## src/rtl/tms34020_mc_arb_if.sv

```systemverilog
// Request-channel and memory-bus signal bundle for the TMS34020 memory-cycle arbiter.
// The slave modport is the arbiter's view; master is the requesters plus memory.
interface tms34020_mc_arb_if #(
  parameter int unsigned NCH = 4,
  parameter int unsigned DW  = 32
);
  localparam int unsigned NB = DW / 8;

  logic [NCH-1:0]    CH_REQ;
  logic [NCH-1:0]    CH_WE;
  logic [NCH*32-1:0] CH_ADDR;
  logic [NCH*DW-1:0] CH_WDATA;
  logic [NCH*NB-1:0] CH_BE;
  logic [NCH*4-1:0]  CH_CODE;
  logic [NCH-1:0]    CH_ACK;
  logic              CH_ERR;
  logic [DW-1:0]     CH_RDATA;

  logic [31:0]       DBUS_A;
  logic [DW-1:0]     DBUS_DO;
  logic [NB-1:0]     DBUS_BE;
  logic [3:0]        DBUS_CODE;
  logic              DBUS_RAS;
  logic              DBUS_RD;
  logic              DBUS_WE;
  logic [DW-1:0]     DBUS_DI;
  logic              DBUS_RDY;

  modport slave (
    input  CH_REQ, CH_WE, CH_ADDR, CH_WDATA, CH_BE, CH_CODE, DBUS_DI, DBUS_RDY,
    output CH_ACK, CH_ERR, CH_RDATA,
    output DBUS_A, DBUS_DO, DBUS_BE, DBUS_CODE, DBUS_RAS, DBUS_RD, DBUS_WE
  );

  modport master (
    output CH_REQ, CH_WE, CH_ADDR, CH_WDATA, CH_BE, CH_CODE, DBUS_DI, DBUS_RDY,
    input  CH_ACK, CH_ERR, CH_RDATA,
    input  DBUS_A, DBUS_DO, DBUS_BE, DBUS_CODE, DBUS_RAS, DBUS_RD, DBUS_WE
  );
endinterface

```

## src/rtl/tms34020_mc_arb.sv

```systemverilog
// Fixed-priority memory-cycle arbiter with DBUS_RDY timeout (channel 0 highest priority).
// Define TMS34020_MC_RMW_EN to run partial-byte writes as read-merge-write.
module tms34020_mc_arb #(
  parameter int unsigned NCH    = 4,
  parameter int unsigned DW     = 32,
  parameter int unsigned TO_CYC = 255
) (
  input logic              CLK,
  input logic              RST,
  input logic              EN,
  tms34020_mc_arb_if.slave bus
);
  localparam int unsigned NB = DW / 8;
  localparam int unsigned CW = $clog2(TO_CYC + 1);
  localparam int unsigned GW = (NCH > 1) ? $clog2(NCH) : 1;

  typedef enum logic [2:0] {
    StIdle,
    StAddr,
    StCmd,
    StWait,
    StDone
`ifdef TMS34020_MC_RMW_EN
    , StMerge
`endif
  } state_e;

  state_e         state_q, state_d;
  logic [GW-1:0]  grant_q, grant_d;
  logic           we_q, we_d;
  logic [31:0]    addr_q, addr_d;
  logic [DW-1:0]  do_q, do_d;
  logic [NB-1:0]  be_q, be_d;
  logic [3:0]     code_q, code_d;
  logic [CW-1:0]  cnt_q, cnt_d;
  logic           err_q, err_d;
  logic [DW-1:0]  rdata_q, rdata_d;
  logic           rd_op;
`ifdef TMS34020_MC_RMW_EN
  logic           rmw_q, rmw_d;    // write is still in its read phase
  logic [DW-1:0]  rbuf_q, rbuf_d;
`endif

  logic req_any;
  int   req_idx;

  always_comb begin
    req_any = |bus.CH_REQ;
    req_idx = 0;
    for (int i = NCH - 1; i >= 0; i--) begin
      if (bus.CH_REQ[i]) req_idx = i;
    end
  end

`ifdef TMS34020_MC_RMW_EN
  assign rd_op = !we_q || rmw_q;
`else
  assign rd_op = !we_q;
`endif

  always_comb begin
    state_d = state_q;
    grant_d = grant_q;
    we_d    = we_q;
    addr_d  = addr_q;
    do_d    = do_q;
    be_d    = be_q;
    code_d  = code_q;
    cnt_d   = cnt_q;
    err_d   = err_q;
    rdata_d = rdata_q;
`ifdef TMS34020_MC_RMW_EN
    rmw_d   = rmw_q;
    rbuf_d  = rbuf_q;
`endif
    unique case (state_q)
      StIdle: begin
        if (req_any) begin
          grant_d = GW'(req_idx);
          we_d    = bus.CH_WE[req_idx];
          addr_d  = bus.CH_ADDR[32*req_idx +: 32];
          do_d    = bus.CH_WDATA[DW*req_idx +: DW];
          be_d    = bus.CH_BE[NB*req_idx +: NB];
          code_d  = bus.CH_CODE[4*req_idx +: 4];
          err_d   = 1'b0;
`ifdef TMS34020_MC_RMW_EN
          rmw_d   = bus.CH_WE[req_idx] && (bus.CH_BE[NB*req_idx +: NB] != {NB{1'b1}});
`endif
          state_d = StAddr;
        end
      end
      StAddr: state_d = StCmd;
      StCmd: begin
        cnt_d   = '0;
        state_d = StWait;
      end
      StWait: begin
        cnt_d = cnt_q + 1'b1;
        if (bus.DBUS_RDY) begin
`ifdef TMS34020_MC_RMW_EN
          if (rmw_q) begin
            rbuf_d  = bus.DBUS_DI;
            state_d = StMerge;
          end else begin
            if (!we_q) rdata_d = bus.DBUS_DI;
            state_d = StDone;
          end
`else
          if (!we_q) rdata_d = bus.DBUS_DI;
          state_d = StDone;
`endif
        end else if (cnt_q + 1'b1 == CW'(TO_CYC)) begin
          // Timeout: abandon the transfer, flag it and keep the old read data.
          err_d   = 1'b1;
          state_d = StDone;
        end
      end
      StDone: state_d = StIdle;
`ifdef TMS34020_MC_RMW_EN
      StMerge: begin
        for (int b = 0; b < NB; b++) begin
          do_d[8*b +: 8] = be_q[b] ? do_q[8*b +: 8] : rbuf_q[8*b +: 8];
        end
        be_d    = {NB{1'b1}};
        rmw_d   = 1'b0;
        state_d = StCmd;
      end
`endif
      default: state_d = StIdle;
    endcase
  end

  always_ff @(posedge CLK) begin
    if (RST) begin
      state_q <= StIdle;
      grant_q <= '0;
      we_q    <= 1'b0;
      addr_q  <= '0;
      do_q    <= '0;
      be_q    <= '0;
      code_q  <= 4'b1111;
      cnt_q   <= '0;
      err_q   <= 1'b0;
      rdata_q <= '0;
`ifdef TMS34020_MC_RMW_EN
      rmw_q   <= 1'b0;
      rbuf_q  <= '0;
`endif
    end else if (EN) begin
      state_q <= state_d;
      grant_q <= grant_d;
      we_q    <= we_d;
      addr_q  <= addr_d;
      do_q    <= do_d;
      be_q    <= be_d;
      code_q  <= code_d;
      cnt_q   <= cnt_d;
      err_q   <= err_d;
      rdata_q <= rdata_d;
`ifdef TMS34020_MC_RMW_EN
      rmw_q   <= rmw_d;
      rbuf_q  <= rbuf_d;
`endif
    end
  end

  // Strobes decode from state so reset deasserts the bus in the very next cycle.
  always_comb begin
    bus.DBUS_RAS  = (state_q == StAddr) || (state_q == StCmd) || (state_q == StWait)
`ifdef TMS34020_MC_RMW_EN
                    || (state_q == StMerge)
`endif
                    ;
    bus.DBUS_RD   = ((state_q == StCmd) || (state_q == StWait)) && rd_op;
    bus.DBUS_WE   = ((state_q == StCmd) || (state_q == StWait)) && !rd_op;
    bus.DBUS_CODE = ((state_q == StIdle) || (state_q == StDone)) ? 4'b1111 : code_q;
    bus.DBUS_A    = addr_q;
    bus.DBUS_DO   = do_q;
    bus.DBUS_BE   = be_q;
    bus.CH_ACK    = (state_q == StDone) ? (NCH'(1) << grant_q) : '0;
    bus.CH_ERR    = err_q;
    bus.CH_RDATA  = rdata_q;
  end
endmodule

```

## src/flat_wrapper.sv

```systemverilog
// flat-port wrapper written by rule: the top's interface ports become plain ports
module tms34020_mc_arb_flat 
#(
  parameter int unsigned NCH    = 4,
  parameter int unsigned DW     = 32,
  parameter int unsigned TO_CYC = 255
)
  (CLK, RST, EN, bus_CH_REQ, bus_CH_WE, bus_CH_ADDR, bus_CH_WDATA, bus_CH_BE, bus_CH_CODE, bus_DBUS_DI, bus_DBUS_RDY, bus_CH_ACK, bus_CH_ERR, bus_CH_RDATA, bus_DBUS_A, bus_DBUS_DO, bus_DBUS_BE, bus_DBUS_CODE, bus_DBUS_RAS, bus_DBUS_RD, bus_DBUS_WE);
  tms34020_mc_arb_if #(.NCH(NCH), .DW(DW)) bus_i ();
  input logic CLK;
  input logic RST;
  input logic EN;
  input wire logic [$bits(bus_i.CH_REQ)-1:0] bus_CH_REQ;
  input wire logic [$bits(bus_i.CH_WE)-1:0] bus_CH_WE;
  input wire logic [$bits(bus_i.CH_ADDR)-1:0] bus_CH_ADDR;
  input wire logic [$bits(bus_i.CH_WDATA)-1:0] bus_CH_WDATA;
  input wire logic [$bits(bus_i.CH_BE)-1:0] bus_CH_BE;
  input wire logic [$bits(bus_i.CH_CODE)-1:0] bus_CH_CODE;
  input wire logic [$bits(bus_i.DBUS_DI)-1:0] bus_DBUS_DI;
  input wire logic [$bits(bus_i.DBUS_RDY)-1:0] bus_DBUS_RDY;
  output wire logic [$bits(bus_i.CH_ACK)-1:0] bus_CH_ACK;
  output wire logic [$bits(bus_i.CH_ERR)-1:0] bus_CH_ERR;
  output wire logic [$bits(bus_i.CH_RDATA)-1:0] bus_CH_RDATA;
  output wire logic [$bits(bus_i.DBUS_A)-1:0] bus_DBUS_A;
  output wire logic [$bits(bus_i.DBUS_DO)-1:0] bus_DBUS_DO;
  output wire logic [$bits(bus_i.DBUS_BE)-1:0] bus_DBUS_BE;
  output wire logic [$bits(bus_i.DBUS_CODE)-1:0] bus_DBUS_CODE;
  output wire logic [$bits(bus_i.DBUS_RAS)-1:0] bus_DBUS_RAS;
  output wire logic [$bits(bus_i.DBUS_RD)-1:0] bus_DBUS_RD;
  output wire logic [$bits(bus_i.DBUS_WE)-1:0] bus_DBUS_WE;
  assign bus_i.CH_REQ = bus_CH_REQ;
  assign bus_i.CH_WE = bus_CH_WE;
  assign bus_i.CH_ADDR = bus_CH_ADDR;
  assign bus_i.CH_WDATA = bus_CH_WDATA;
  assign bus_i.CH_BE = bus_CH_BE;
  assign bus_i.CH_CODE = bus_CH_CODE;
  assign bus_i.DBUS_DI = bus_DBUS_DI;
  assign bus_i.DBUS_RDY = bus_DBUS_RDY;
  assign bus_CH_ACK = bus_i.CH_ACK;
  assign bus_CH_ERR = bus_i.CH_ERR;
  assign bus_CH_RDATA = bus_i.CH_RDATA;
  assign bus_DBUS_A = bus_i.DBUS_A;
  assign bus_DBUS_DO = bus_i.DBUS_DO;
  assign bus_DBUS_BE = bus_i.DBUS_BE;
  assign bus_DBUS_CODE = bus_i.DBUS_CODE;
  assign bus_DBUS_RAS = bus_i.DBUS_RAS;
  assign bus_DBUS_RD = bus_i.DBUS_RD;
  assign bus_DBUS_WE = bus_i.DBUS_WE;
  tms34020_mc_arb #(.NCH(NCH), .DW(DW), .TO_CYC(TO_CYC)) u_core (.CLK(CLK), .RST(RST), .EN(EN), .bus(bus_i));
endmodule
```

## config.mk

```make
export PLATFORM = ihp-sg13g2
export DESIGN_NAME = tms34020_mc_arb_flat
export DESIGN_NICKNAME = d
export VERILOG_FILES = /design/src/rtl/tms34020_mc_arb_if.sv /design/src/rtl/tms34020_mc_arb.sv /design/src/flat_wrapper.sv
export SDC_FILE = /design/constraint.sdc
export NUM_CORES = 1
export LEC_CHECK = 0
export ABC_AREA = 1
export BUFFER_PORTS_ARGS = -buffer_cell sg13g2_buf_2
export CAP_MARGIN = 40
export CORE_MARGIN = 22
export CORE_UTILIZATION = 51
export CTS_CLUSTER_SIZE = 6
export DETAILED_ROUTE_END_ITERATION = 6
export GPL_TIMING_DRIVEN = 0
export PLACE_DENSITY = 0.91
export SLEW_MARGIN = 25
export SYNTH_ARGS = -nofsm -noshare
export SYNTH_HDL_FRONTEND = slang
export SYNTH_SLANG_ARGS = --single-unit
```

## constraint.sdc

```tcl
create_clock -name CLK -period 2.3 [get_ports CLK]
set_input_delay 0.575 -clock CLK [delete_from_list [all_inputs] [get_ports CLK]]
set_output_delay 0.575 -clock CLK [all_outputs]
set_load 0.03 [all_outputs]
```

## ihp-sg13g2_excerpts/config.mk

```make
# Some lines of ihp-sg13g2/config.mk
# The design's config.mk overrides what is set with ?=.
export DONT_USE_CELLS += \
sg13g2_lgcp_1 \
sg13g2_sighold \
sg13g2_slgcp_1 \
sg13g2_dfrbp_2
export IO_PLACER_V ?= Metal2
export IO_PLACER_H ?= Metal3
export MIN_ROUTING_LAYER    ?= Metal2
export MAX_ROUTING_LAYER    ?= Metal5
```

## ihp-sg13g2_excerpts/tech.lef

```lef
# Some lines of ihp-sg13g2/lef/sg13g2_tech.lef
LAYER Metal1
  TYPE ROUTING ;
  DIRECTION HORIZONTAL ;
  PITCH 0.42 ;
  WIDTH 0.16 ;
END Metal1
LAYER Metal2
  TYPE ROUTING ;
  DIRECTION VERTICAL ;
  PITCH 0.48 ;
  WIDTH 0.20 ;
END Metal2
LAYER Metal3
  TYPE ROUTING ;
  DIRECTION HORIZONTAL ;
  PITCH 0.42 ;
  WIDTH 0.20 ;
END Metal3
LAYER Metal4
  TYPE ROUTING ;
  DIRECTION VERTICAL ;
  PITCH 0.48 ;
  WIDTH 0.20 ;
END Metal4
LAYER Metal5
  TYPE ROUTING ;
  DIRECTION HORIZONTAL ;
  PITCH 0.42 ;
  WIDTH 0.20 ;
END Metal5
# Some lines of ihp-sg13g2/lef/sg13g2_stdcell.lef
SITE CoreSite
  CLASS CORE ;
  SIZE 0.48 BY 3.78 ;
END CoreSite
```

## ihp-sg13g2_excerpts/setRC.tcl

```tcl
# Some lines of ihp-sg13g2/setRC.tcl
# Resistance in kohm and capacitance in pF, per um of wire. Final timing uses extracted values instead.
set_layer_rc -layer Metal2 -resistance 2.53519E-03 -capacitance 1.69121E-04
set_layer_rc -layer Metal3 -resistance 1.54329E-03 -capacitance 1.82832E-04
set_layer_rc -layer Metal4 -resistance 6.31424E-04 -capacitance 1.66454E-04
set_layer_rc -layer Metal5 -resistance 6.84051E-04 -capacitance 8.57431E-05
set_wire_rc -signal -resistance 2.07259E-03 -capacitance 1.73072E-04
set_wire_rc -clock -resistance 2.48603E-03 -capacitance 1.44812E-04
```

## ihp-sg13g2_excerpts/cells.lib

```liberty
/* An excerpt, not the whole library; the values are those that the flow read. Cells: for some kinds
   of gate, the type with the most instances after synthesis of run 1. Some cells of the worst setup
   path after synthesis of run 1 are included. Delay tables are given for some arcs of that path,
   cut to the rows and columns near its slews and loads. Of an arc's conditions, only those that set
   its delay on the path are kept. The other tables are samples, cut to their first index points.
   Everything else is left out. */
/* ihp-sg13g2/lib/sg13g2_stdcell_typ_1p20V_25C.lib */
library (sg13g2_stdcell_typ_1p20V_25C) {
  delay_model : table_lookup;
  capacitive_load_unit (1,pf);
  leakage_power_unit : "1pW";
  time_unit : "1ns";
  voltage_unit : "1V";
  nom_temperature : 25;
  nom_voltage : 1.2;
  operating_conditions (sg13g2_stdcell_typ_1p20V_25C) {
    process : 1;
    temperature : 25;
    voltage : 1.2;
  }
  lu_table_template (TIMING_DELAY_7x7ds1) {
    variable_1 : input_net_transition;
    variable_2 : total_output_net_capacitance;
  }
  power_lut_template (passive_POWER_7x1ds1) {
    variable_1 : input_transition_time;
  }
  cell (sg13g2_a21oi_1) {
    area : 9.072;
    cell_leakage_power : 114.477;
    pin (Y) {
      direction : "output";
      function : "!((A1*A2)+B1)";
      timing () {
        related_pin : "A1";
        timing_sense : negative_unate;
        timing_type : combinational;
        cell_fall (TIMING_DELAY_7x7ds1) {
          index_1 ("0.0186, 0.0966");
          index_2 ("0.001, 0.0234");
          values ( \
            "0.0394872, 0.134277", \
            "0.0686326, 0.176287" \
          );
        }
      }
    }
    pin (A1) {
      direction : "input";
      capacitance : 0.00301392;
    }
    pin (A2) {
      direction : "input";
      capacitance : 0.00304949;
    }
    pin (B1) {
      direction : "input";
      capacitance : 0.00287829;
    }
  }
  cell (sg13g2_a22oi_1) {
    area : 10.8486;
    pin (Y) {
      direction : "output";
      function : "!((A1*A2)+(B1*B2))";
      timing () {
        related_pin : "B2";
        timing_sense : negative_unate;
        timing_type : combinational;
        when : "(A1 * !A2)";
        cell_rise (TIMING_DELAY_7x7ds1) {
          index_1 ("0.0186, 0.0966, 0.174");
          index_2 ("0.001, 0.0234");
          values ( \
            "0.0488768, 0.181292", \
            "0.0767183, 0.216653", \
            "0.0944001, 0.250369" \
          );
        }
      }
    }
    pin (A1) {
      direction : "input";
      capacitance : 0.00310361;
    }
    pin (A2) {
      direction : "input";
      capacitance : 0.00309569;
    }
    pin (B1) {
      direction : "input";
      capacitance : 0.00303787;
    }
    pin (B2) {
      direction : "input";
      capacitance : 0.00301539;
    }
  }
  cell (sg13g2_buf_2) {
    area : 9.072;
    pin (X) {
      direction : "output";
      function : "A";
      timing () {
        related_pin : "A";
        timing_sense : positive_unate;
        timing_type : combinational;
        cell_rise (TIMING_DELAY_7x7ds1) {
          index_1 ("0.0186, 0.0966");
          index_2 ("0.001, 0.0468, 0.078");
          values ( \
            "0.0560683, 0.126202, 0.169967", \
            "0.0935084, 0.164723, 0.20844" \
          );
        }
      }
    }
    pin (A) {
      direction : "input";
      capacitance : 0.00261926;
    }
  }
  cell (sg13g2_dfrbpq_1) {
    area : 48.9888;
    cell_leakage_power : 510.516;
    pin (Q) {
      direction : "output";
      function : "IQ";
    }
    pin (CLK) {
      direction : "input";
      capacitance : 0.00276968;
      internal_power () {
        rise_power (passive_POWER_7x1ds1) {
          index_1 ("0.0186, 0.0966, 0.174");
          values ( \
            "0.0110468, 0.0106605, 0.0106869" \
          );
        }
      }
    }
    pin (D) {
      direction : "input";
      capacitance : 0.00141962;
    }
    pin (RESET_B) {
      direction : "input";
      capacitance : 0.00508666;
    }
    ff (IQ,IQN) {
      clear : "RESET_B'";
      clocked_on : "CLK";
      next_state : "D";
    }
  }
  cell (sg13g2_inv_1) {
    area : 5.4432;
    cell_leakage_power : 63.0032;
    pin (Y) {
      direction : "output";
      function : "!(A)";
      timing () {
        related_pin : "A";
        timing_sense : negative_unate;
        timing_type : combinational;
        cell_fall (TIMING_DELAY_7x7ds1) {
          index_1 ("0.0186, 0.0966");
          index_2 ("0.001, 0.0234, 0.039");
          values ( \
            "0.0198838, 0.0721482, 0.106608", \
            "0.0396842, 0.11785, 0.155482" \
          );
        }
      }
    }
    pin (A) {
      direction : "input";
      capacitance : 0.00286745;
    }
  }
  cell (sg13g2_mux2_1) {
    area : 18.144;
    pin (X) {
      direction : "output";
      function : "(!S*A0)+(S*A1)";
      timing () {
        related_pin : "S";
        timing_sense : negative_unate;
        timing_type : combinational;
        when : "(A0 * !A1)";
        cell_fall (TIMING_DELAY_7x7ds1) {
          index_1 ("0.174, 0.3294");
          index_2 ("0.001, 0.0234");
          values ( \
            "0.193266, 0.259153", \
            "0.223782, 0.289763" \
          );
        }
      }
    }
    pin (A0) {
      direction : "input";
      capacitance : 0.00278055;
    }
    pin (A1) {
      direction : "input";
      capacitance : 0.00288461;
    }
    pin (S) {
      direction : "input";
      capacitance : 0.00505031;
    }
  }
  cell (sg13g2_nand2_1) {
    area : 7.2576;
    cell_leakage_power : 81.2456;
    pin (Y) {
      direction : "output";
      function : "!(A*B)";
      timing () {
        related_pin : "A";
        timing_sense : negative_unate;
        timing_type : combinational;
        cell_rise (TIMING_DELAY_7x7ds1) {
          index_1 ("0.0186, 0.0966");
          index_2 ("0.001, 0.0234, 0.039");
          values ( \
            "0.022718, 0.0868603, 0.130096", \
            "0.0437056, 0.129513, 0.174291" \
          );
        }
      }
    }
    pin (A) {
      direction : "input";
      capacitance : 0.00288593;
    }
    pin (B) {
      direction : "input";
      capacitance : 0.00297812;
    }
  }
  cell (sg13g2_o21ai_1) {
    area : 9.072;
    cell_leakage_power : 126.64;
    pin (Y) {
      direction : "output";
      function : "!((A1+A2)*B1)";
    }
    pin (A1) {
      direction : "input";
      capacitance : 0.00337155;
    }
    pin (A2) {
      direction : "input";
      capacitance : 0.0033406;
    }
    pin (B1) {
      direction : "input";
      capacitance : 0.00320963;
    }
  }
}
```

**Word level (Yosys, flattened, before mapping)**

Index checks and enable logic that the tools add are counted.

- Div/mod/pow operators: 0
- $mul: 0
- Reductions and logical operators: 16
- Add/subtract/negate cells: 1
- Magnitude comparators: 1
- Shifts and indexed selects: 5
- Eq/ne operators: 9
- Bitwise logic cells: 1
- Muxes and demuxes: 18

Operators by type and width:

| cell | count |
|---|---|
| 128-bit by 8-bit indexed part select with 32-bit output | 2 |
| 16-bit by 5-bit indexed part select with 4-bit output | 2 |
| 8-bit one-hot mux with 2 select lines | 1 |
| 3-bit one-hot mux with 4 select lines | 1 |
| 3-bit two-way mux | 3 |
| 8-bit by 1-bit adder with 8-bit output (second input constant) | 1 |
| 8-bit == test (second input constant) | 1 |
| 2-bit two-way mux | 4 |
| 4-bit two-way mux | 2 |
| 3-bit by 2-bit == test with 1-bit output (second input constant) | 2 |
| 3-bit AND reduction | 2 |
| 1-bit two-way mux | 5 |
| 5-bit AND reduction | 1 |
| 1-bit logical OR | 4 |
| 2-bit by 1-bit inequality test with 1-bit output (second input constant) | 2 |
| 4-bit AND reduction | 1 |
| 2-bit nonzero test | 2 |
| 4-bit OR reduction | 1 |
| 1-bit by 2-bit << shifter with 4-bit output (first input constant) | 1 |
| 3-bit by 1-bit == test with 1-bit output (second input constant) | 1 |
| 3-bit == test (second input constant) | 1 |
| 3-bit zero test | 1 |
| 2-bit by 3-bit < comparator with 1-bit output (second input constant) | 1 |
| 3-bit by 2-bit inequality test with 1-bit output (second input constant) | 1 |
| other kinds (7) | 8 |

- Memories kept: 0
- Bits of input ports: 332
- ROM bits: 0
- Register bits after elaboration: 119
- Bits in writable memories: 0
- Latch bits: 0

**Depth between registers and ports, before layout**

Gate-level depths: netlist of run 1.

- Depth after elaboration: 7
- Depth in mapped cells: 10
- Gate-level depth less buffers: 10

**Worst setup path before layout of run 1**

OpenSTA, ideal clock, no wires.

- Path kind: input to register
- Start: input bus_CH_REQ[2]
- End: register u_core.addr_q[24] (netlist: u_core.bus.DBUS_A[24])
- Stages: 8
- Arrival: 1386 ps
- Buffers on the path: 2
- Slack: 789 ps
- Required time: 2175 ps
- Setup time: 125 ps
- Path through: inv_1 a21o_1 nand2_1 buf_2 buf_1 mux2_1 a22oi_1 a21oi_1

- Word-level cells in the longest chain between the ends: 4

Ends and longest elaborated chain:

| item | RTL line | text |
|---|---|---|
| start, declared | flat_wrapper.sv:13 | `input wire logic [$bits(bus_i.CH_REQ)-1:0] bus_CH_REQ;` |
| 2-bit two-way mux (3 in series) | tms34020_mc_arb.sv:51 | `if (bus.CH_REQ[i]) req_idx = i;` |
| 128-bit by 8-bit indexed part select with 32-bit output | tms34020_mc_arb.sv:81 | `addr_d = bus.CH_ADDR[32*req_idx +: 32];` |
| end signal, assigned | tms34020_mc_arb.sv:153 | `addr_q <= addr_d;` |
| end, declared | tms34020_mc_arb.sv:31 | `logic [31:0] addr_q, addr_d;` |

Several ways; a longest one is shown, not always the timed one.
A chain may end at the register's enable or synchronous reset.

**Worst setup path in the final report of run 1**

- Start: input bus_CH_REQ[2]
- End: register u_core.do_q[0] (netlist: u_core.bus.DBUS_DO[0])

- Word-level cells in the longest chain between the ends: 4

Ends and longest elaborated chain:

| item | RTL line | text |
|---|---|---|
| 2-bit two-way mux (3 in series) | tms34020_mc_arb.sv:51 |  |
| 128-bit by 8-bit indexed part select with 32-bit output | tms34020_mc_arb.sv:82 | `do_d = bus.CH_WDATA[DW*req_idx +: DW];` |
| end signal, assigned | tms34020_mc_arb.sv:154 | `do_q <= do_d;` |
| end, declared | tms34020_mc_arb.sv:32 | `logic [DW-1:0] do_q, do_d;` |

Several ways; a longest one is shown, not always the timed one.

**Cells and area after synthesis of run 1, for the excerpt's cell types**

Cells by type:

| cell | count | area (µm²) |
|---|---|---|
| inv_1 | 161 | 876.4 |
| o21ai_1 | 154 | 1397.1 |
| dfrbpq_1 | 119 | 5829.7 |
| a21oi_1 | 112 | 1016.1 |
| nand2_1 | 94 | 682.2 |
| a22oi_1 | 37 | 401.4 |
| mux2_1 | 31 | 562.5 |
| buf_2 | 24 | 217.7 |
| types not in the excerpt (18) | 263 | 2505.7 |
| all cells | 995 | 13488.7 |

**Worst setup path after synthesis of run 1, arc by arc**

OpenSTA, ideal clock, no wires.

- Path kind: input to register
- Arrival at the input port: 0.5750 ns

Arc by arc:

| cell | pins | edge in and out | input transition (ns) | fanout | output load (pF) | arc delay (ns) |
|---|---|---|---|---|---|---|
| inv_1 | A to Y | rise to fall | 0.0000 | 1 | 0.0027 | 0.0187 |
| a21o_1 | A1 to X | fall to fall | 0.0118 | 1 | 0.0028 | 0.0947 |
| nand2_1 | A to Y | fall to rise | 0.0269 | 3 | 0.0082 | 0.0464 |
| buf_2 | A to X | rise to rise | 0.0453 | 10 | 0.0240 | 0.1044 |
| buf_1 | A to X | rise to rise | 0.0605 | 10 | 0.0510 | 0.2105 |
| mux2_1 | S to X | rise to fall | 0.2150 | 1 | 0.0030 | 0.2071 |
| a22oi_1 | B2 to Y | fall to rise | 0.0346 | 1 | 0.0030 | 0.0665 |
| a21oi_1 | A1 to Y | rise to fall | 0.0760 | 1 | 0.0014 | 0.0629 |

- Arrival: 1.3861 ns
- Required time: 2.1750 ns
- Slack: 0.7889 ns

==> results summary, run 1 <==
The root cell of the clock tree is buf_8. In the synthesized netlist the dominant register cell turns out to be dfrbpq_1. The width of the die is 207 microns. The startpoint identified for the worst register-to-register timing path is u_core.state_q[2]. The via count of the first global-routing pass is 9399. Between clock sinks in the finished design, the worst skew comes to 0.0163 ns.

By instance count, the leading cell after synthesis is inv_1. The floorplan step defined a core boundary enclosing 0.0258 sq mm. The post-placement cell count is 1629.

The iteration-0 DRC count of the detailed router is 758. The Metal3 capacity usage during global routing is 0.233. The highest cell delay on the worst timing path is 0.23 ns. For this run, the share of the core covered by cells in the final layout is 0.794. The total of cells resized after clock tree synthesis came out at 0. The average footprint of a synthesized cell came out at 13.6 sq um.

The hold path depth is 2. The congestion estimate from routability-driven global placement came to 0.635. The pin count of the biggest net entering global routing came out at 17.

The detail route stage leaves a number of antenna-violating nets equal to 0. After the flow finishes, the layout carries non-filler instances totaling 1687. The number of max-fanout violations in the final report came out at 1. After clock tree synthesis, the clock-pin slew on the worst setup and hold paths is 0.02 ns. The first-pass GRT wire length came out at 71400 microns. The first-pass iteration count of the detailed router is 4.

For this configuration, the core starts out at a cell density of 0.524. The sink count of the clock tree came out at 119. After clock tree synthesis, the setup repair step added 0 buffers.

The top-level port count is 444. The final hold violation count came to 0. The clock latency on the worst-skew pair came out at 0.37 ns. Detailed routing placed a total of 21400 microns of wire on Metal3.

The slew at the pin closest to its max-slew limit is 0.243 ns. The path with the worst hold slack has its endpoint at u_core.bus.CH_RDATA[3]. The worst supply voltage drop on vdd is 5.88 mV. The total buffers and inverters traversed by the critical path is 8. Metal2 is the most crowded layer.

For this run, global-route usage on Metal4 was measured as 0.0141. The final count of pins violating max slew is 0. For the final routed database, the setup TNS stands at 0 ns. The total cell area at the placement stage is 0.0189 sq mm. The worst min-delay path startpoint is u_core.bus.CH_RDATA[3]. The number of cells on the critical path is 13.

The critical path arrival came out at 2.23 ns. In the finished design, the share of the clock period the worst path needs comes to 0.871. For this run, design rule violations remaining after detail routing come to 0. The number of antenna diodes in the final layout is 0. Among the stages of the critical path, the cell type that occurs most often is buf_2. The commonest cells after synthesis are 161 x inv_1, 154 x o21ai_1, 119 x dfrbpq_1, 112 x a21oi_1, 94 x nand2_1. The setup-violating endpoint count in the final report is 0. In the detailed route, the total length drawn on Metal4 is 3850 microns. The detailed-route wire length is 50500 microns. The startpoint type of the worst setup path is an input pin.

In this run the tool buffered the top-level ports with 442 buffer cells. In this design, the largest share of critical-path delay is due to buffers and inverters. The checks that failed: max-fanout violations.

The required time at the worst-slack endpoint came out at 2.53 ns. The register bit total from synthesis came out at 119. The worst-case reg-to-reg path depth is 12.

Setup repair after global routing left no endpoint under its margin. The remaining max-slew budget at the tightest pin came out at 0.903. The die is 207 microns tall. Summed over all cells, the static leakage comes to 499 nW. The peak fanout along the critical path came out at 8. The number of maximum-capacitance constraint violations is 0. Of the synthesized area, sequential elements account for 0.432.

The finished cells cover 0.0204 sq mm. The initialized floorplan defines 42 standard-cell rows. OpenSTA, run right after detailed placement, puts the worst setup slack at -0.0279 ns.

The number of instances in the synthesized netlist is 995. Dividing total power by cell area gives a power density of 341 mW/mm^2. TritonCTS built the clock tree. The global routing usage on Metal2 came out at 0.382. The maximum count of clock buffers along a single path is 3. The H-tree generated during clock tree synthesis spans 5 levels. The inserted tap cell count came out at 0.

The area of the mapped netlist came out at 0.0135 sq mm. Dividing the detail-routed via count by the number of cells gives 5.70. The die outline area is 0.0427 sq mm.

The number of antenna violations at the first check in global routing is 0. The share of Yosys cell area claimed by the top area cell type is 0.432. The total global routing overflow came out at 0.

The setup slack on the worst flop-to-flop path is 0.42 ns. The slowest stage of the critical path belongs to the cell buf_1. Across every metal layer, demand over resource in global routing totals 0.152. Walking the worst path, the cells encountered are buf_2 -> inv_1 -> a21o_1 -> nand2_1 -> buf_2 -> buf_1 -> buf_2 -> buf_1 -> buf_2 -> buf_1 -> a21oi_1 -> a22oi_1 -> a21oi_1.

The distinct cell type count of the synthesized netlist came out at 26. For this run, the top clock speed supported by timing is 499 MHz. For this run, the number of Yosys warnings is 1. The average wire per cell in the routed design is 29.9 microns. The min-delay analysis places its worst path in the category flop to flop. The routed design could run at a clock period as short as 2.00 ns. The worst setup margin is 0.296 ns.

The wire length on Metal2 is 25200 microns. Ranked by total cell area, the synthesized netlist is headed by dfrbpq_1 43%, o21ai_1 10%, a21oi_1 7.5%, inv_1 6.5%, nand2_1 5.1%. The largest total area in the synthesized netlist belongs to dfrbpq_1. The total via count in the routed design came out at 9617. The worst register-to-register path ends at u_core.bus.DBUS_DO[26]. The first element of the critical path is bus_CH_REQ[2]. The critical path class is input pin to flop.

The final net count came out at 2012. STA classifies the critical path endpoint as a flop. The flow ran to the end, but the final reports show violations. In the final layout, the share of cells above drive strength 1 is 0.317. The total CTS buffers came out at 49. Once detailed placement completed, the half-perimeter wirelength came to 41400 microns. The area growth from synthesis to layout came out at 51.6%.

The number of hold buffers added after cts came out at 0.
-- stage by stage --
step | hold WS [ns] | total power [W]
final | 0.285 | 0.00698
after global routing | 0.297 | 0.00717
after CTS | 0.284 | 0.00696
after detailed placement | 0.277 | 0.00404
after global placement | 0.276 | 0.00397
after floorplan | 0.279 | 0.00356
-- where the power goes --
group	internal, W	switching (W)
Combinational	0.000438	0.000606
Clock	0.00207	0.000860
Sequential	0.00296	0.0000456
Total	0.00547	0.00151
-- logic make-up (layout without fill, tap and decap cells) --
family                 count (synthesis)  count (layout)  synth area share
AO/OA/AOI/OAI                        339             339             0.247
buffers and inverters                243             817             0.120
flip-flops                           119             119             0.432
multiplexers                          31              31            0.0417
other                                  1             119          0.000538
AND/OR/NAND/NOR                      262             262             0.158
-- cells in the final DEF (no fill, tap or decap), types with 12 or more instances in the layout --
| cell type | n |
|---|---|
| buf_8 | 34 |
| buf_4 | 12 |
| nor2_1 | 54 |
| nand2b_1 | 39 |
| mux2_1 | 31 |
| tiehi | 119 |
| o21ai_1 | 154 |
| a22oi_1 | 37 |
| a21oi_1 | 112 |
| buf_1 | 117 |
| buf_2 | 466 |
| buf_16 | 16 |
| nand2_1 | 94 |
| dfrbpq_1 | 119 |
| a221oi_1 | 35 |
| nor2b_1 | 40 |
| inv_1 | 170 |
-- worst min-delay path: cells and delay by family, from the launching register on --
| kind | cells | cell delay, ns |
|---|---|---|
| flip-flops | 1 | 0.17 |
| AO/OA/AOI/OAI | 1 | 0.05 |
| buffers and inverters | 1 | 0.03 |
-- layer usage --
layer	vias up	part of all wire
Metal4	4	0.076
Metal5	-	0.00097
Metal1	4666	-
Metal2	4439	0.50
Metal3	508	0.42
-- worst max path at each step --
stage | slack, ns | endpoint
4_1_cts | 0.32 | u_core.bus.DBUS_DO[24]
3_3_place_gp | 0.46 | u_core.bus.DBUS_A[26]
2_1_floorplan | 0.79 | u_core.bus.DBUS_A[24]
3_5_place_dp | -0.03 | u_core.bus.DBUS_A[10]
5_1_grt | 0.18 | u_core.bus.DBUS_DO[0]
6_report | 0.30 | u_core.bus.DBUS_DO[0]
-- layout make-up --
cell class,instances,area [sq um]
Tie cell,119,864
Multi-Input combinational cell,632,6030
Inverter,163,894
Clock buffer,49,1500
Buffer,80,728
Sequential cell,119,5830
Fill cell,1091,5310
Timing Repair Buffer,516,4550
Clock inverter,9,49.0
-- registers in the layout (all words and copies together) (netlist names) --
signal	flops
u_core.bus.DBUS_BE	4
u_core.state_q	3
u_core.grant_q	2
u_core.bus.CH_RDATA	32
u_core.we_q	1
u_core.bus.CH_ERR	1
u_core.code_q	4
u_core.bus.DBUS_DO	32
u_core.cnt_q	8
u_core.bus.DBUS_A	32
Note: power is estimated with default switching activity, not from simulation.
==> run 2: changes to the inputs <==
Settings changed: CORE_MARGIN 22 to 25.
==> run 2 against run 1 <==
  * The flow still finishes with violations (max-fanout violations)
  * Cell area did not move
  * Flip-flop and latch count did not move
  * Non-clock buffer count did not move
  * Critical path depth did not move
  * Clock-buffer cell count did not move
  * Combinational power barely moved
  * Hold slack barely moved
  * Clock power fell by 1%
  * Power fell by 0.41%
  * Maximum frequency rose by 0.56%
  * First-iteration DRC count rose by 2.9%
==> results summary, run 2 (synthesis results as in run 1) <==
The flow ran to the end, but the final reports show violations. The checks that failed: max-fanout violations. STA classifies the critical path startpoint as an input pin. OpenSTA, run right after detailed placement, puts the worst setup slack at -0.0203 ns. Setup repair after global routing left no endpoint under its margin.

The final period utilization came out at 0.866. TritonCTS built the clock tree. Excluding fillers, the count of instances in the completed layout stands at 1687. For this run, the top clock speed supported by timing is 502 MHz. Dividing the detail-routed wire length by the instance count gives 31.1 microns.

In the layout the commonest cells are 466 x buf_2, 170 x inv_1, 154 x o21ai_1. The first-pass GRT wire length came out at 73800 microns. The total cell area at the placement stage came out at 0.0189 sq mm. The cell area after layout came out at 0.0204 sq mm. Clock latency on the worst-skew pair, taken at its later pin, is 0.37 ns. After global routing the overflow that remains totals 0.

The sequential cells in the finished layout cover a total of 0.00583 sq mm. For this block, the via count after detailed routing is 9766. The final count of pins violating max slew is 0. The worst setup margin is 0.307 ns. Dividing the detail-routed via count by the number of cells gives 5.79. After detailed routing, the wire length on Metal2 is 26100 microns.

The root cell of the clock tree is buf_8. In the routed design, unresolved DRC markers number 0. Detailed placement finished with a half-perimeter wire length of 43900 microns. The maximum clock skew at final layout is 0.0103 ns. The first-pass iteration count of the detailed router came out at 6. The number of max-fanout violations in the final report came out at 1.

The via count of the first global-routing pass is 9309. The sink count of the clock tree is 119. The width of the die came out at 213 microns.

Leaving out fill and tap cells, the most frequent cell in the layout is buf_2. The Metal4 wire length came out at 4550 microns. The flow inserted 0 tap cells. Setup violations remaining at the end of the flow were counted as 0. The class of the worst hold path is flop to flop. The static power due to leakage came out at 492 nW. Once placement completed, the tool counted placed cells totaling 1629. Data on the critical path arrives at its endpoint at 2.23 ns.

The peak fanout along the critical path is 8. The placeable core area is 0.0257 sq mm. After clock tree synthesis, the clock-pin slew on the worst setup and hold paths is 0.02 ns. The final hold violation count came out at 0. The origin of the critical flop-to-flop path is u_core.state_q[0]. The initial cell density of the core is 0.525. 444 I/O pins were placed. 0 antenna diodes ended up in the layout. The die outline area is 0.0452 sq mm. In the final layout, the multi-input gates occupy 0.00603 sq mm.

The detailed router used layers up to and including Metal5. After floorplanning, the core was divided into 42 placement rows. Counting the fill cells in the layout gives 1082. The critical path class is input pin to flop. The most critical setup path has its startpoint at bus_CH_REQ[2]. The area growth from synthesis to layout is 51.6%. The count of antenna-violating nets left after detailed routing came out at 0. Entering global routing, the biggest net connects 17 pins. The worst setup path is captured at a flop. The iteration-0 DRC count of the detailed router came out at 780. The worst hold path begins at u_core.bus.CH_RDATA[4].

During placement, the flow inserted port buffers numbering 442. Final hold analysis gives a worst-case slack of 0.285 ns. The remaining max-slew budget at the tightest pin came out at 0.890. The detailed-route wire length came out at 52500 microns. The power density normalized to cell area came out at 340 mW/mm^2. CTS built an H-tree with a depth of 5.

In the final layout, the share of cells above drive strength 1 is 0.317. Hold repair after CTS inserted 0 buffers. For the pin with the worst max-slew slack, the measured transition is 0.275 ns.

In the detailed route, the total length drawn on Metal3 is 21700 microns. The overall routing resource usage is 0.149. Max-cap violations in this run came to 0. After clock tree synthesis, the setup repair step added 0 buffers. The final critical delay including setup and external delays came out at 1.99 ns. The number of antenna violations at the first check in global routing is 0. Data on the critical path is required at its endpoint by 2.53 ns. In this run the vertical extent of the chip is 213 microns. The global placer's final weighted congestion came out at 0.622. The maximum count of clock buffers along a single path is 3. In this run, CTS created clock tree buffers numbering 49. The total of cells resized after clock tree synthesis is 0. Summing internal, switching and leakage power gives 0.00695 W. The worst supply voltage drop on vdd is 6.55 mV. The final net count came out at 2012.
-- run 2: path summary, 6_finish.rpt --
kind              cells after the start                      to  slack, ns
setup / recovery                     13   u_core.bus.DBUS_A[10]       0.31
hold reg to reg                       2  u_core.bus.CH_RDATA[4]       0.28
setup reg to reg                     12   u_core.bus.DBUS_BE[3]       0.45
hold / removal                        2  u_core.bus.CH_RDATA[4]       0.28
-- run 2: per-stage QoR --
| step | TNS, ns | utilization |
|---|---|---|
| 5_1_grt | 0 | 0.796 |
| 2_1_floorplan | 0 | - |
| 3_5_place_dp | -0.0340 | 0.736 |
| 6_report | 0 | 0.796 |
| 4_1_cts | 0 | 0.796 |
| 3_3_place_gp | 0 | 0.715 |
-- run 2: power breakdown --
group / total [W] / internal, W / switching (W)
logic: 0.00105 / 0.000438 / 0.000613
registers: 0.00301 / 0.00296 / 0.0000454
clock network: 0.00289 / 0.00207 / 0.000824
total: 0.00695 / 0.00547 / 0.00148
-- run 2: area by class of cell --
type,count,share of cell area
multi-input cells,632,0.295
clock inverters,9,0.00240
tie cells,119,0.0422
inverters,163,0.0437
repair buffers,516,0.222
flip-flops and latches,119,0.285
plain buffers,80,0.0356
clock buffers,49,0.0736
-- run 2: worst max-delay path, stage by stage --
cell and delay, ns:
buf_2 0.06, inv_1 0.03, a21o_1 0.10, nand2_1 0.06
buf_2 0.11, buf_1 0.23, buf_2 0.18, buf_1 0.22
buf_2 0.16, buf_1 0.19, a21oi_1 0.11, a22oi_1 0.12
a21oi_1 0.09
-- run 2: routing by layer --
metal,global-route usage,vias to the layer above
Metal2,0.388,4505
Metal3,0.218,579
Metal1,-,4670
Metal4,0.0113,12
Metal5,0,-
==> run 3: changes to the inputs <==
Settings changed: MAX_ROUTING_LAYER set to Metal4.
==> run 3 against run 2 <==
  * The flow still finishes with violations (max-fanout violations)
  * Setup slack got worse by 0.017 ns
  * Clock skew increased by 0.0027 ns
  * Register-to-register slack about the same
  * Cell area unchanged
  * Power increased by 0.11%
  * Sequential share of layout area unchanged
  * First-iteration DRC count decreased by 7.9%
  * Highest routed layer is now Metal4
==> results summary, run 3 (synthesis results as in run 1) <==
The flow ran to the end, but the final reports show violations. The checks that failed: max-fanout violations. The detailed-route wire length is 52600 microns. The slew at the pin closest to its max-slew limit is 0.269 ns.

The setup-violating endpoint count in the final report came out at 0. The post-placement cell count came out at 1629. Setup repair after global routing left no endpoint under its margin. The first-pass GRT wire length is 73900 microns. The maximum clock skew at final layout came out at 0.0130 ns. The maximum count of clock buffers along a single path is 3.

Of the total power, the share spent switching nets is 0.214. The final net count is 2012. The inserted tap cell count is 0. STA classifies the critical path startpoint as an input pin. The switching power is 0.00149 W.

The share of total power in the clock network came out at 0.417. The setup slack on the worst flop-to-flop path came out at 0.44 ns. Timing would allow up to 497 MHz. The origin of the critical flop-to-flop path is u_core.state_q[0]. Power spread over the standard cell area amounts to 340 mW/mm^2. The top-level port count came out at 444. The remaining max-slew budget at the tightest pin is 0.893. The most frequent standard cell in the layout excluding fill and tap cells is buf_2.

The total global routing overflow is 0. The power share of the sequential group is 0.432. The iteration-0 DRC count of the detailed router came out at 718. The analysis attributes to cell leakage a power of 492 nW.

The height of the die is 213 microns. The average wire per cell in the routed design came out at 31.2 microns. The die outline area is 0.0452 sq mm. The internal power of the cells totals 0.00547 W. The min-delay analysis places its worst path in the category flop to flop. Setup total negative slack on the finished layout was measured at 0 ns.

In this design, the critical path's most frequently occurring cell is buf_2. TritonCTS built the clock tree. In this run the remaining antenna-violating nets after routing total 0.

The pin count of the biggest net entering global routing came out at 17. The worst supply voltage drop on vdd came out at 6.53 mV. The top cell types in the final layout, fill and taps aside, are 466 x buf_2, 170 x inv_1, 154 x o21ai_1. The total of cells resized after clock tree synthesis is 0. The number of maximum-capacitance constraint violations is 0. The peak fanout along the critical path came out at 8. The number of antenna violations at the first check in global routing is 0. The placeable core area came out at 0.0257 sq mm. Walking the worst path, the cells encountered are buf_2 -> inv_1 -> a21o_1 -> nand2_1 -> buf_2 -> buf_1 -> buf_2 -> buf_1 -> buf_2 -> buf_1 -> a21oi_1 -> a22oi_1 -> a21oi_1. The number of max-fanout violations in the final report was 1. Tracing the worst setup path back leads to its startpoint at bus_CH_REQ[2]. The total of buffers placed on input and output ports is 442. The via density per instance is 5.79. The post-CTS repair timing setup buffer count came out at 0.

Clock latency on the worst-skew pair, taken at its later pin, is 0.37 ns. In this run the number of H-tree levels came out at 5. The final-layout fill cell count is 1082. Final hold analysis gives a worst-case slack of 0.288 ns. STA classifies the critical path endpoint as a flop.

Dividing the final minimum period by the clock period gives 0.874. The critical path arrival is 2.25 ns. The combinational power share is 0.151. The routed length on Metal3 is 21900 microns. The required time at the worst-slack endpoint came out at 2.54 ns.

The area growth from synthesis to layout is 51.6%. Of the cells placed in the final design, the portion with a size suffix greater than 1 is 0.317. The clock-pin transition on the worst setup and hold timing paths is 0.02 ns. The number of hold buffers added after cts is 0. The overall routing resource usage came out at 0.207. The die is 213 microns wide. The first-pass iteration count of the detailed router is 5. After legalization and detailed placement, the total HPWL measured 43900 microns. The total CTS buffers came out at 49. The critical path is of the input pin to flop type. The wire length on Metal2 is 26200 microns. The number of inserted diodes is 0. The highest cell delay on the worst timing path came out at 0.24 ns. The floorplan has 42 rows. The worst path in the final design needs a cycle of 2.01 ns, including I/O delays and setup. The initial cell density of the core is 0.525. On the critical path, the stage with the largest delay is an instance of buf_1.

In the detailed route, the total length drawn on Metal4 is 4520 microns. The count of non-filler cells in the finished layout came out at 1687. The sink count of the clock tree came out at 119. The number of DRC violations after detailed routing came out at 0.

For this block, the via count after detailed routing is 9769. The global placer's final weighted congestion came out at 0.782. The post-route core utilization is 0.796. The final hold violation count is 0. The via count of the first global-routing pass is 9416. CTS placed an instance of buf_8 at the clock tree root. In this run the most critical hold path is launched from u_core.bus.CH_RDATA[14]. The final count of pins violating max slew came out at 0.
[run 3: power groups by stage]
stage / logic, W / clock network (W) / registers, W
2_1_floorplan: 0.000446 / 0 / 0.00312
3_3_place_gp: 0.000952 / 0 / 0.00302
3_5_place_dp: 0.00102 / 0 / 0.00303
4_1_cts: 0.00103 / 0.00290 / 0.00301
5_1_grt: 0.00113 / 0.00301 / 0.00302
6_report: 0.00105 / 0.00290 / 0.00301
[run 3: cell type report]
class | instances | area (sq um) | area share
Clock buffer | 49 | 1500 | 0.0736
Multi-Input combinational cell | 632 | 6030 | 0.295
Clock inverter | 9 | 49.0 | 0.00240
Sequential cell | 119 | 5830 | 0.285
Inverter | 163 | 894 | 0.0437
Tie cell | 119 | 864 | 0.0422
Timing Repair Buffer | 516 | 4550 | 0.222
Buffer | 80 | 728 | 0.0356
[run 3: metrics by stage]
step                      setup slack (ns)  power (W)  cell area, sq um
final                                0.290    0.00696             20400
after global routing                 0.215    0.00716             20400
after CTS                            0.363    0.00694             20400
after detailed placement           -0.0203    0.00405             18900
after global placement               0.469    0.00398             18400
after floorplan                      0.789    0.00356             14300
[run 3: final timing paths]
path	endpoint	depth (start not counted)
setup reg to reg	u_core.code_q[2]	12
hold reg to reg	u_core.bus.CH_RDATA[14]	2
setup / recovery	u_core.bus.DBUS_A[8]	13
hold / removal	u_core.bus.CH_RDATA[14]	2
[run 3: worst max-delay path, delay by kind of cell]
family          cells  cell delay [ns]
buf+inv             8             1.19
simple gates        1             0.06
compound gates      4             0.43
[run 3: routing by layer]
layer,track usage,vias to the layer above,share of wire
Metal5,-,-,0
Metal4,0.0129,0,0.086
Metal3,0.218,557,0.42
Metal2,0.386,4545,0.50
Metal1,-,4667,-
